--- config.mk ---
export PLATFORM = ihp-sg13g2
export DESIGN_NAME = avmm_pio_irq
export DESIGN_NICKNAME = d
export VERILOG_FILES = /design/src/rtl/pio_pkg.sv /design/src/rtl/pio_debouncer.sv /design/src/rtl/avmm_pio_irq.sv
export SDC_FILE = /design/constraint.sdc
export NUM_CORES = 1
export LEC_CHECK = 0
export BUFFER_PORTS_ARGS = -buffer_cell sg13g2_buf_2
export CORE_MARGIN = 25
export CORE_UTILIZATION = 30
export CTS_CLUSTER_DIAMETER = 30
export DETAILED_ROUTE_END_ITERATION = 10
export GPL_TIMING_DRIVEN = 0
export HOLD_SLACK_MARGIN = 0.02
export SETUP_SLACK_MARGIN = 0.3
export SLEW_MARGIN = 20
export SYNTH_ARGS = -nofsm -noshare
export SYNTH_HDL_FRONTEND = slang
export SYNTH_HIERARCHICAL = 1
export SYNTH_SLANG_ARGS = --single-unit
--- constraint.sdc ---
create_clock -name clk -period 1.1 [get_ports clk]
set_clock_uncertainty 0.05 [all_clocks]
set_input_delay 0.275 -clock clk [delete_from_list [all_inputs] [get_ports clk]]
set_output_delay 0.275 -clock clk [all_outputs]
set_load 0.1 [all_outputs]
--- src/rtl/pio_pkg.sv ---
// Shared register map, address type and bus helpers for the Avalon-MM PIO peripheral.
package pio_pkg;

    localparam int unsigned BUS_W = 32;

    typedef logic [2:0] pio_addr_t;

    localparam pio_addr_t ADDR_DATA_IN   = 3'd0;
    localparam pio_addr_t ADDR_DATA_OUT  = 3'd1;
    localparam pio_addr_t ADDR_OUT_SET   = 3'd2;
    localparam pio_addr_t ADDR_OUT_CLR   = 3'd3;
    localparam pio_addr_t ADDR_IRQ_MASK  = 3'd4;
    localparam pio_addr_t ADDR_EDGE_CAP  = 3'd5;
    localparam pio_addr_t ADDR_EDGE_RISE = 3'd6;
    localparam pio_addr_t ADDR_EDGE_FALL = 3'd7;

    // Keep only the low 'width' bits so narrow registers read back zero-extended.
    function automatic logic [BUS_W-1:0] zext32(input logic [BUS_W-1:0] val,
                                               input int unsigned width);
        logic [BUS_W-1:0] mask;
        mask = (width >= BUS_W) ? '1 : ((BUS_W'(1) << width) - BUS_W'(1));
        return val & mask;
    endfunction

endpackage

--- src/rtl/pio_debouncer.sv ---
// Single-bit debouncer: dout follows din only after din has differed from dout
// for DEB_CYCLES consecutive cycles.
module pio_debouncer #(
    parameter int unsigned DEB_CYCLES = 50000
) (
    input  logic clk,
    input  logic reset,
    input  logic din,
    output logic dout
);

    localparam int unsigned CNT_W = (DEB_CYCLES > 1) ? $clog2(DEB_CYCLES) : 1;
    localparam logic [CNT_W-1:0] CNT_MAX = CNT_W'(DEB_CYCLES - 1);

    logic [CNT_W-1:0] cnt_q, cnt_d;
    logic             dout_q, dout_d;

    // Counter runs only while the input disagrees; any agreement restarts it.
    always_comb begin
        cnt_d  = '0;
        dout_d = dout_q;
        if (din != dout_q) begin
            if (cnt_q == CNT_MAX) begin
                dout_d = din;
            end else begin
                cnt_d = cnt_q + CNT_W'(1);
            end
        end
    end

    always_ff @(posedge clk) begin
        if (reset) begin
            cnt_q  <= '0;
            dout_q <= 1'b0;
        end else begin
            cnt_q  <= cnt_d;
            dout_q <= dout_d;
        end
    end

    assign dout = dout_q;

endmodule

--- src/rtl/avmm_pio_irq.sv ---
// Avalon-MM PIO with synchronised inputs, per-bit edge capture, atomic set/clear outputs
// and a level IRQ. Define PIO_DEBOUNCE_EN to insert a pio_debouncer on every input bit.
module avmm_pio_irq
    import pio_pkg::*;
#(
    parameter int unsigned          IN_WIDTH   = 10,
    parameter int unsigned          OUT_WIDTH  = 10,
    parameter logic [OUT_WIDTH-1:0] OUT_RESET  = '0,
    parameter int unsigned          DEB_CYCLES = 50000
) (
    input  logic                 clk,
    input  logic                 reset,
    input  logic [2:0]           address,
    input  logic                 read,
    input  logic                 write,
    input  logic [31:0]          writedata,
    output logic [31:0]          readdata,
    input  logic [IN_WIDTH-1:0]  pio_in,
    output logic [OUT_WIDTH-1:0] pio_out,
    output logic                 irq
);

    logic [IN_WIDTH-1:0]  sync1_q, sync2_q, cond_c, cond_d1_q;
    logic [IN_WIDTH-1:0]  mask_q, mask_d, cap_q, cap_d, rise_q, rise_d, fall_q, fall_d;
    logic [IN_WIDTH-1:0]  cap_set_c, w1c_c, wd_in_c;
    logic [OUT_WIDTH-1:0] out_q, out_d, wd_out_c;
    logic [31:0]          rdata_q, rd_val_c;
    logic                 irq_q, irq_d;
    logic                 unused_wd;

    assign unused_wd = ^writedata;
    assign wd_in_c   = writedata[IN_WIDTH-1:0];
    assign wd_out_c  = writedata[OUT_WIDTH-1:0];

`ifdef PIO_DEBOUNCE_EN
    for (genvar i = 0; i < IN_WIDTH; i++) begin : g_deb
        pio_debouncer #(
            .DEB_CYCLES(DEB_CYCLES)
        ) u_deb (
            .clk  (clk),
            .reset(reset),
            .din  (sync2_q[i]),
            .dout (cond_c[i])
        );
    end
`else
    localparam int unsigned UNUSED_DEB_CYCLES = DEB_CYCLES;
    assign cond_c = sync2_q;
`endif

    assign cap_set_c = (cond_c & ~cond_d1_q & rise_q) | (~cond_c & cond_d1_q & fall_q);

    // Register-file next state; a capture in the same cycle as its W1C wins.
    always_comb begin
        out_d  = out_q;
        mask_d = mask_q;
        rise_d = rise_q;
        fall_d = fall_q;
        w1c_c  = '0;
        if (write) begin
            case (pio_addr_t'(address))
                ADDR_DATA_OUT:  out_d  = wd_out_c;
                ADDR_OUT_SET:   out_d  = out_q | wd_out_c;
                ADDR_OUT_CLR:   out_d  = out_q & ~wd_out_c;
                ADDR_IRQ_MASK:  mask_d = wd_in_c;
                ADDR_EDGE_CAP:  w1c_c  = wd_in_c;
                ADDR_EDGE_RISE: rise_d = wd_in_c;
                ADDR_EDGE_FALL: fall_d = wd_in_c;
                default: ;
            endcase
        end
        cap_d = (cap_q & ~w1c_c) | cap_set_c;
        irq_d = |(cap_q & mask_q);
    end

    // Read mux samples pre-write state, so read+write returns the old value.
    always_comb begin
        rd_val_c = '0;
        case (pio_addr_t'(address))
            ADDR_DATA_IN:   rd_val_c = zext32(32'(cond_c), IN_WIDTH);
            ADDR_DATA_OUT:  rd_val_c = zext32(32'(out_q), OUT_WIDTH);
            ADDR_IRQ_MASK:  rd_val_c = zext32(32'(mask_q), IN_WIDTH);
            ADDR_EDGE_CAP:  rd_val_c = zext32(32'(cap_q), IN_WIDTH);
            ADDR_EDGE_RISE: rd_val_c = zext32(32'(rise_q), IN_WIDTH);
            ADDR_EDGE_FALL: rd_val_c = zext32(32'(fall_q), IN_WIDTH);
            default:        rd_val_c = '0;
        endcase
    end

    always_ff @(posedge clk) begin
        if (reset) begin
            sync1_q   <= '0;
            sync2_q   <= '0;
            cond_d1_q <= '0;
            out_q     <= OUT_RESET;
            mask_q    <= '0;
            cap_q     <= '0;
            rise_q    <= '0;
            fall_q    <= '0;
            irq_q     <= 1'b0;
            rdata_q   <= '0;
        end else begin
            sync1_q   <= pio_in;
            sync2_q   <= sync1_q;
            cond_d1_q <= cond_c;
            out_q     <= out_d;
            mask_q    <= mask_d;
            cap_q     <= cap_d;
            rise_q    <= rise_d;
            fall_q    <= fall_d;
            irq_q     <= irq_d;
            if (read) begin
                rdata_q <= rd_val_c;
            end
        end
    end

    assign readdata = rdata_q;
    assign pio_out  = out_q;
    assign irq      = irq_q;

endmodule

## Yosys cells after proc, flatten, opt, wreduce, memory -nomap -nowiden

Cells that the tools add are included.

| storage, ports and cells | value |
|---|---|
| register bits after elaboration | 113 |
| input port bits | 49 |

| cells by class | value |
|---|---|
| equality and inequality tests | 7 |
| multiplexer cells | 4 |
| bitwise logic cells | 14 |
| reductions and logical operators | 7 |

Operators with widths:

| kind | count |
|---|---|
| 10-bit AND | 7 |
| 10-bit one-hot mux with 6 select lines | 1 |
| 10-bit NOT | 4 |
| 10-bit OR | 3 |
| 10-bit one-hot mux with 3 select lines | 1 |
| 10-bit 2-to-1 mux | 2 |
| 3-bit equality test, second input constant | 4 |
| 10-bit OR reduction | 1 |
| 2-bit AND reduction | 4 |
| 3-bit by 2-bit equality test with 1-bit output, second input constant | 2 |
| 3-bit by 1-bit equality test with 1-bit output, second input constant | 1 |
| 3-bit zero test | 1 |
| 3-bit nonzero test | 1 |

## Logic depth before layout (Yosys ltp)

Gate-level depths: netlist (run 1).

| logic depth | value |
|---|---|
| word-level depth | 6 |
| depth in mapped cells | 7 |
| depth with buffers taken out | 4 |

## Worst setup path before layout (run 1)

OpenSTA, ideal clock, no wires.

| timing path | value |
|---|---|
| path kind | input to register |
| start point | in address[1] |
| end point | reg fall_q[0] |
| arrival | 0.835 ns |
| required time | 0.924 ns |
| slack | 0.089 ns |
| cell stages on the path | 7 |
| buffers on the path | 3 |
| path through | buf_8 > and2_1 > buf_8 > nor2b_1 > buf_4 > nand2_1 > a21oi_1 |

| on the way | value |
|---|---|
| cells in the longest elaborated chain, start to end | 2 |

RTL lines:

| element | line | text |
|---|---|---|
| start: declaration | avmm_pio_irq.sv:13 | `input logic [2:0] address,` |
| 3-bit equality test | avmm_pio_irq.sv:61 | `case (pio_addr_t'(address))` |
| 2-bit AND reduction (no source line) | - |  |
| end signal: assignment | avmm_pio_irq.sv:110 | `fall_q <= fall_d;` |
| end: declaration | avmm_pio_irq.sv:24 | `logic [IN_WIDTH-1:0] mask_q, mask_d, cap_q, cap_d, rise_q, rise_d, fall_q, fall_d;` |

Every way passes these cells.
A chain may end at the register's enable or synchronous reset.

## Worst setup path in the final report (run 1)

| timing path | value |
|---|---|
| start point | reg out_q[0], in the netlist pio_out[0] |
| end point | reg rdata_q[0], in the netlist readdata[0] |

| on the way | value |
|---|---|
| cells in the longest elaborated chain, start to end | 1 |

RTL lines:

| element | line | text |
|---|---|---|
| start: declaration | avmm_pio_irq.sv:26 | `logic [OUT_WIDTH-1:0] out_q, out_d, wd_out_c;` |
| start signal: assignment | avmm_pio_irq.sv:106 | `out_q <= out_d;` |
| 10-bit one-hot mux with 6 select lines | avmm_pio_irq.sv:79 | `case (pio_addr_t'(address))` |
| end signal: assignment | avmm_pio_irq.sv:113 | `rdata_q <= rd_val_c;` |
| end: declaration | avmm_pio_irq.sv:27 | `logic [31:0] rdata_q, rd_val_c;` |

Every way passes these cells.

==> impl_metrics.toml, run 1 <==
[drt]
drt_iter0_drc = 324
detail-route-antenna-nets = 0
routed_wl_mm = 21.74
num_vias = 4154
wire_per_inst_um = 29.58
vias_per_cell = 5.652
drc = 0
first_pass_iters = 5

[min_path]
hold_path_class = "input port to flip-flop"

[worst_setup_path]
r2r_slack_ns = 0.13
critPathLaunch = "pio_out[0]"
worstRegToRegCells = 4
r2r_end = "readdata[0]"
crit_chain = "buf_2, mux2_1, a221oi_1, a21oi_1"
cp-end-kind = "flip-flop"
setup.worst_path.start_class = "flip-flop"
crit_end = "readdata[0]"
rr_startpoint = "pio_out[0]"
crit_path_max_incr_delay_ns = 0.25
critPathRequiredTime_ns = 1.22
path_max_fanout = 2
critPathSlowestCell = "a221oi_1"
crit_type = "flip-flop to flip-flop"
cp.arrival_ns = 1.09

[clock_tree]
cts_hold_buf = 0
cts_buffer_depth = 2
clock-root-buffer = "buf_8"
cts_tree = "built"
clkSinkCount = 91
clk_latency_ns = 0.31
cts_buffers = 17
htreeDepth = 4
clk_pin_slew_ns = 0.03

[layout]
drive_gt1_frac = 0.3034
final_cell_mix = "91 x tiehi, 85 x buf_1, 67 x nor2b_1, 65 x dfrbpq_1, 50 x buf_16"
final_common_cell = "tiehi"
nNetsFinal = 771
n_antenna_cell = 0
fin_cells = 735
area_growth_pct = 58.81

[floorplan]
die_h_um = 213.8
die_w_um = 213.8
rows = 42
taps = 0
start_util = 0.3108
core_sq_um = 25910
die_area_sq_um = 45720
ios = 92

[sta]
hold_violations = 0
maxSlewViolCount = 0
fin_crit_sh = 0.8817
slew-limit-headroom = 0.9016
setup_tns_ns = 0
layout_min_cycle_time_ns = 0.9699
fmax_mhz = 1031
rsz0062_at_grt = "true"
whs_ns = 0.07473
drv_fanout = 1
setup_viol = 0
tightest_slew_ns = 0.2467

[synth]
synth-seq-area-share = 0.5537
synth_area_sq_um = 8052
yosysUniqueCellTypes = 26
ys_seq_elements = 91
synth_warnings = 3
synthCells = 459
avgSynthCellArea_sq_um = 17.54

[grt]
grt_pass1_vias = 4118
grt_pass1_wl_mm = 30.95
grt.total_usage = 0.06263
antenna_found_initial = 0
gr-total-overflow = 0
grt_max_degree = 17

[placed_design]
port-buffer-count = 45
gp_congestion = 0.5039
place_inst = 643
hpwlAfterDp_mm = 15.06

[power_and_ir_drop]
power_density_nw_per_um2 = 712.7
p_leak_uw = 0.9527
ir_worst_vdd_mv = 18.86

[flow_run]
maxCapViolations = 0

[outcome]
violations = "fanout limit"
status = "finished, violations left"
==> power by group <==
group          total [uW]  internal (uW)  switching, uW
sequential           4660           4610           52.5
clock                3390           2290           1100
combinational        1070            471            595
total                9110           7370           1740
==> synthesized netlist by cell type, drive strengths merged <==
cell type,count,share of area
a21oi,50,0.056
a221oi,4,0.0072
a22oi,26,0.035
and2,21,0.024
and4,1,0.0018
buf,48,0.056
dfrbpq,91,0.55
inv,13,0.0088
mux2,29,0.065
nand2,52,0.047
nand2b,3,0.0034
nand3,5,0.0056
nand3b,3,0.0047
nand4,4,0.0054
nor2,1,0.0014
nor2b,72,0.082
nor3,2,0.0041
o21ai,31,0.035
tiehi,1,0.00090
tielo,1,0.00090
xnor2,1,0.0018
==> logic make-up (layout without fill, tap and decap cells) <==
group                  after synthesis  count (layout)  share of synthesized area
AO/OA/AOI/OAI                      111             111                     0.1335
buffers and inverters               61             226                    0.06490
AND/OR/NAND/NOR                    164             164                     0.1789
XOR/XNOR                             1               1                   0.001803
multiplexers                        29              29                    0.06535
flip-flops                          91              91                     0.5537
other                                2             113                   0.001803
==> flip-flops by register name, indices dropped and copies added, names as in the netlist <==
signal	flops
cond_d1_q	10
readdata	10
cond_c	10
irq	1
pio_out	10
sync1_q	10
cap_q	10
rise_q	10
fall_q	10
mask_q	10
==> stage by stage <==
step	area, sq um	total power, uW	setup slack, ns	util
after floorplan	9088	5219	0.1130	-
after global placement	9497	5382	-0.2510	0.3665
after detailed placement	9700	5418	-0.6291	0.3744
after CTS	12350	9065	0.1415	0.4768
after global routing	12790	9343	0.1006	0.4936
final	12790	9114	0.1301	0.4936
==> routing by layer <==
metal	global-route usage	wire, um	vias to the layer above
Metal3	0.09653	9106	210
Metal5	0	0	-
Metal2	0.1566	10990	1901
Metal1	-	-	2043
Metal4	0.004242	1647	0
==> worst max-delay path, delay by kind of cell, from the launching register on <==
| kind | cells | cell delay [ns] |
|---|---|---|
| AO/OA/AOI/OAI | 2 | 0.36 |
| flip-flops | 1 | 0.20 |
| multiplexers | 1 | 0.13 |
| buffers and inverters | 1 | 0.09 |
==> final cells by class <==
type	instances	area, sq um
fill	1396	13120
sequential	91	4505
multi-input combinational	305	3351
timing repair buffer	133	2537
clock buffer	27	821.9
tie	113	820.1
buffer	48	655.0
inverter	13	70.76
clock inverter	5	27.22
==> worst min path at each step <==
stage	start	end	slack, ns	cells after the start
after floorplan	sync1_q[0]	cond_c[0]	0.20	1
after global placement	sync1_q[9]	cond_c[9]	0.20	1
after detailed placement	sync1_q[0]	cond_c[0]	0.20	1
after CTS	pio_in[3]	sync1_q[3]	0.06	2
after global routing	pio_in[6]	sync1_q[6]	0.06	2
final	pio_in[3]	sync1_q[3]	0.07	2
==> timing repair <==
| action | CTS | global route |
|---|---|---|
| setup endpoints to repair | 80 | 78 |
| setup buffers | 41 | 19 |
| gates cloned | 0 | 0 |
| resized for setup | 188 | 38 |
| pin swaps | 33 | 24 |
No activity file was read; power rests on OpenSTA's default activity.
==> run 2: changes to the inputs <==
--- a/config.mk
+++ b/config.mk
@@ -5,7 +5,7 @@
 export SDC_FILE = /design/constraint.sdc
 export NUM_CORES = 1
 export LEC_CHECK = 0
-export BUFFER_PORTS_ARGS = -buffer_cell sg13g2_buf_2
+export BUFFER_PORTS_ARGS = -buffer_cell sg13g2_buf_4
 export CORE_MARGIN = 25
 export CORE_UTILIZATION = 30
 export CTS_CLUSTER_DIAMETER = 30
==> run 2 against run 1 <==
Against the previous run: the flow still finishes with violations (fanout limit); worst hold slack is essentially flat; routed wire length grew 6.8%; core utilization grew 1.0 points; count of clock-buffer cells in the layout shrank 6; via count grew 5.2%; worst setup slack lost 0.051 ns; critical path type is now input port to flip-flop; critical endpoint is now cap_q[1]; largest power group unchanged; highest routed layer is now Metal5.
==> impl_metrics.toml, run 2 (synthesis results as in run 1) <==
[layout]
area_growth_pct = 62.14
drive_gt1_frac = 0.3046
n_antenna_cell = 0
fillers = 1384
final_cell_mix = "91 x tiehi, 90 x buf_1, 67 x nor2b_1, 65 x dfrbpq_1, 54 x buf_16"
nNetsFinal = 784
final_common_cell = "tiehi"
fin_cells = 742

[power_and_ir_drop]
power_density_nw_per_um2 = 694.5
p_leak_uw = 0.9408
total_power_uw = 9068
ir_worst_vdd_mv = 24.71

[grt]
gr-total-overflow = 0
grt_max_degree = 17
grt_pass1_wl_mm = 31.60
grt_pass1_vias = 4188
antenna_found_initial = 0
grt.total_usage = 0.06325

[sta]
fin_crit_sh = 0.9278
maxSlewViolCount = 0
layout_min_cycle_time_ns = 1.021
rsz0062_at_grt = "true"
fmax_mhz = 979.8
setup_viol = 0
fin_ws_ns = 0.07938
slew-limit-headroom = 0.8760
drv_fanout = 1
hold_violations = 0
tightest_slew_ns = 0.3109

[worst_setup_path]
worstRegToRegCells = 5
rr_startpoint = "pio_out[1]"
setup.worst_path.start_class = "input port"
crit_type = "input port to flip-flop"
critPathLaunch = "address[2]"
cp.arrival_ns = 1.13
crit_path_max_incr_delay_ns = 0.13
cp-end-kind = "flip-flop"
critPathSlowestCell = "o21ai_1"
crit_chain = "buf_16, nand2_2, buf_1, nand2b_1, buf_2, buf_8, buf_1, o21ai_1, a21oi_1"
crit_end = "cap_q[1]"
r2r_slack_ns = 0.10
critPathRequiredTime_ns = 1.21
r2r_end = "readdata[1]"
crit_top_cell = "buf_1"
path_max_fanout = 6

[floorplan]
rows = 42
die_area_sq_um = 45720
die_w_um = 213.8
start_util = 0.3108
core_sq_um = 25910
taps = 0
die_h_um = 213.8
ios = 92

[outcome]
violations = "fanout limit"
status = "finished, violations left"

[placed_design]
hpwlAfterDp_mm = 15.18
place_inst = 643
gp_congestion = 0.5032
port-buffer-count = 45
place_ws_ns = -0.6316

[drt]
drc = 0
routed_wl_mm = 23.23
detail-route-antenna-nets = 0
num_vias = 4368
vias_per_cell = 5.887
wire_per_inst_um = 31.30
drt_iter0_drc = 332
first_pass_iters = 5

[clock_tree]
cts_buffer_depth = 2
clk_pin_slew_ns = 0.03
clk_latency_ns = 0.30
htreeDepth = 4
cts_buffers = 17
cts_tree = "built"
clkSinkCount = 91
clock-root-buffer = "buf_8"

[min_path]
hold_path_class = "input port to flip-flop"

[flow_run]
maxCapViolations = 0
## run 2: cell type report
class                      instances  area, sq um  share of cell area
inverter                          13        70.76            0.005420
clock buffer                      21        778.4             0.05962
tie                              113        820.1             0.06281
multi-input combinational        305         3366              0.2578
buffer                            48        633.2             0.04850
sequential                        91         4505              0.3451
clock inverter                     5        27.22            0.002084
timing repair buffer             146         2856              0.2187
## run 2: where the power goes
part / switching [uW] / internal [uW]
Combinational: 614 / 510
Sequential: 53.2 / 4610
Clock: 1050 / 2230
## run 2: routing by layer
layer   up-vias  GRT usage  wire (um)
Metal1     2067          -          -
Metal2     1969     0.1598      11300
Metal3      319    0.09615       9282
Metal4       13   0.004339       2546
Metal5        -          0         96
## run 2: critical path, delay by kind of cell
family                 cells  cell delay [ns]
buffers and inverters      5             0.41
AND/OR/NAND/NOR            2             0.17
AO/OA/AOI/OAI              2             0.26
## run 2: repair_timing
item,4_1_cts,5_1_grt
hold buffers,0,0
setup buffers,50,23
pin swaps,36,42
setup endpoints to repair,79,82
resized for setup,167,46
## run 2: worst min path at each step
stage | to | cells past startpoint | startpoint | slack (ns)
4_1_cts | sync1_q[9] | 2 | pio_in[9] | 0.06
2_1_floorplan | cond_c[0] | 1 | sync1_q[0] | 0.20
3_5_place_dp | cond_c[0] | 1 | sync1_q[0] | 0.20
3_3_place_gp | cond_c[9] | 1 | sync1_q[9] | 0.20
6_report | sync1_q[9] | 2 | pio_in[9] | 0.07
5_1_grt | sync1_q[9] | 2 | pio_in[9] | 0.04
## run 2: through the flow
stage | setup TNS (ns) | util | cell area, sq um | hold slack, ns
global route | 0 | 0.5039 | 13060 | 0.03583
global placement | -2.265 | 0.3760 | 9742 | 0.1976
finish | 0 | 0.5039 | 13060 | 0.07428
CTS | 0 | 0.4850 | 12570 | 0.05753
detailed placement | -24.16 | 0.3838 | 9945 | 0.1978
floorplan | 0 | - | 9088 | 0.1964
==> run 3: changes to the inputs <==
--- a/config.mk
+++ b/config.mk
@@ -5,7 +5,7 @@
 export SDC_FILE = /design/constraint.sdc
 export NUM_CORES = 1
 export LEC_CHECK = 0
-export BUFFER_PORTS_ARGS = -buffer_cell sg13g2_buf_4
+export BUFFER_PORTS_ARGS = -buffer_cell sg13g2_buf_2
 export CORE_MARGIN = 25
 export CORE_UTILIZATION = 30
 export CTS_CLUSTER_DIAMETER = 30
==> constraint.sdc (replaced) <==
create_clock -name clk -period 0.83 [get_ports clk]
set_clock_uncertainty 0.05 [all_clocks]
set_input_delay 0.2075 -clock clk [delete_from_list [all_inputs] [get_ports clk]]
set_output_delay 0.2075 -clock clk [all_outputs]
set_load 0.1 [all_outputs]
==> run 3 against run 2 <==
Against the previous run: the run ends with fanout limit, setup timing unresolved; count of clock-buffer cells in the layout rose by 6; final area rose by 0.60%; routed wire length decreased by 6.4%; sequential power is 33% higher; critical path depth down 5; global-route usage shrank 0.062 points; worst hold slack worse by 0.066 ns; sequential cell count did not move; clock power increased by 35%; die area did not move; critical endpoint is now readdata[0]; highest routed layer unchanged.
==> impl_metrics.toml, run 3 (synthesis results as in run 1) <==
[grt]
grt_pass1_vias = 4179
gr-total-overflow = 0
grt_max_degree = 17
grt_pass1_wl_mm = 31.00
grt.total_usage = 0.06263
antenna_found_initial = 0

[worst_setup_path]
setup.worst_path.start_class = "flip-flop"
critPathRequiredTime_ns = 0.95
path_max_fanout = 3
crit_type = "flip-flop to flip-flop"
cp-end-kind = "flip-flop"
cp.arrival_ns = 1.03

[layout]
fillers = 1363
nNetsFinal = 776
drive_gt1_frac = 0.3243
fin_area_sq_um = 13130
final_common_cell = "tiehi"
final_cell_mix = "91 x tiehi, 89 x buf_1, 66 x nor2b_1, 60 x dfrbpq_1, 58 x buf_16"
area_growth_pct = 63.11
n_antenna_cell = 0

[placed_design]
hpwlAfterDp_mm = 15.34
port-buffer-count = 45
gp_congestion = 0.4992
place_area_sq_um = 9841

[drt]
num_vias = 4155
drc = 0
first_pass_iters = 5
detail-route-antenna-nets = 0
vias_per_cell = 5.615
wire_per_inst_um = 29.39
drt_iter0_drc = 319
routed_wl_mm = 21.75

[sta]
tightest_slew_ns = 0.3425
whs_ns = 0.008015
setup_viol = 28
hold_violations = 0
layout_min_cycle_time_ns = 0.9092
fin_ws_ns = -0.07925
maxSlewViolCount = 0
drv_fanout = 1
rsz0062_at_grt = "true"
fin_crit_sh = 1.095
slew-limit-headroom = 0.8634
fmax_mhz = 1100

[floorplan]
die_h_um = 213.8
die_area_sq_um = 45720
start_util = 0.3108
taps = 0
core_sq_um = 25910
die_w_um = 213.8
rows = 42
ios = 92

[power_and_ir_drop]
p_leak_uw = 0.9453
ir_worst_vdd_mv = 12.58
power_density_nw_per_um2 = 919.3

[clock_tree]
htreeDepth = 4
clkSinkCount = 91
cts_tree = "built"
clock-root-buffer = "buf_8"
clk_latency_ns = 0.30
cts_buffers = 17
cts_buffer_depth = 2
clk_pin_slew_ns = 0.03

[outcome]
violations = "fanout limit, setup timing"
status = "finished, violations left"

[flow_run]
maxCapViolations = 0

[min_path]
hold_path_class = "input port to flip-flop"
[run 3: power by group]
part	switching [uW]	internal, uW
clock	1390	3040
combinational	791	669
sequential	73.2	6110
[run 3: worst max-delay path: stages (launching register included)]
cell,delay (ns)
dfrbpq_2,0.21
buf_1,0.08
mux2_1,0.12
a221oi_1,0.22
a21oi_1,0.11
[run 3: final cells by class]
type                    instances  area [sq um]  share of cell area
clock inverters                 5         27.22            0.002072
repair buffers                138          2729              0.2078
tie cells                     113         820.1             0.06244
plain buffers                  48         753.0             0.05733
clock buffers                  27         821.9             0.06258
flip-flops and latches         91          4514              0.3437
inverters                      13         72.58            0.005526
multi-input cells             305          3397              0.2586
[run 3: repair_timing]
| item | 4_1_cts | 5_1_grt |
|---|---|---|
| endpoints found under the setup margin | 82 | 86 |
| hold endpoints to repair | 10 | 10 |
| gates resized for setup | 211 | 19 |
| pin swaps | 52 | 25 |
| setup buffers | 52 | 13 |
[run 3: worst paths after layout]
path         slack (ns)  cells after the start           to       start
max               -0.08                      4  readdata[0]  pio_out[0]
min               0.008                      2   sync1_q[5]   pio_in[5]
max reg2reg       -0.08                      4  readdata[0]  pio_out[0]
min reg2reg        0.21                      1    cond_c[1]  sync1_q[1]
[run 3: metrics by stage]
step                setup TNS, ns  total power, uW  utilization  setup slack, ns  instances
global route               -2.508            12410       0.5069          -0.1251        740
detailed placement         -39.99             7220       0.3798          -0.8603        643
finish                    -0.9716            12070       0.5069         -0.07925        740
CTS                        -1.339            12090       0.4979         -0.07473        727
global placement           -16.01             7169       0.3720          -0.4083        615
floorplan                  -2.938             6955            -         -0.08950        570
[run 3: routing by layer]
metal / up-vias / routed length, um / share of wire / track usage
Metal4: 7 / 2059 / 0.095 / 0.004435
Metal2: 1844 / 10320 / 0.47 / 0.1531
Metal3: 242 / 9256 / 0.43 / 0.09911
Metal1: 2062 / - / - / -
Metal5: - / 108 / 0.0050 / 0
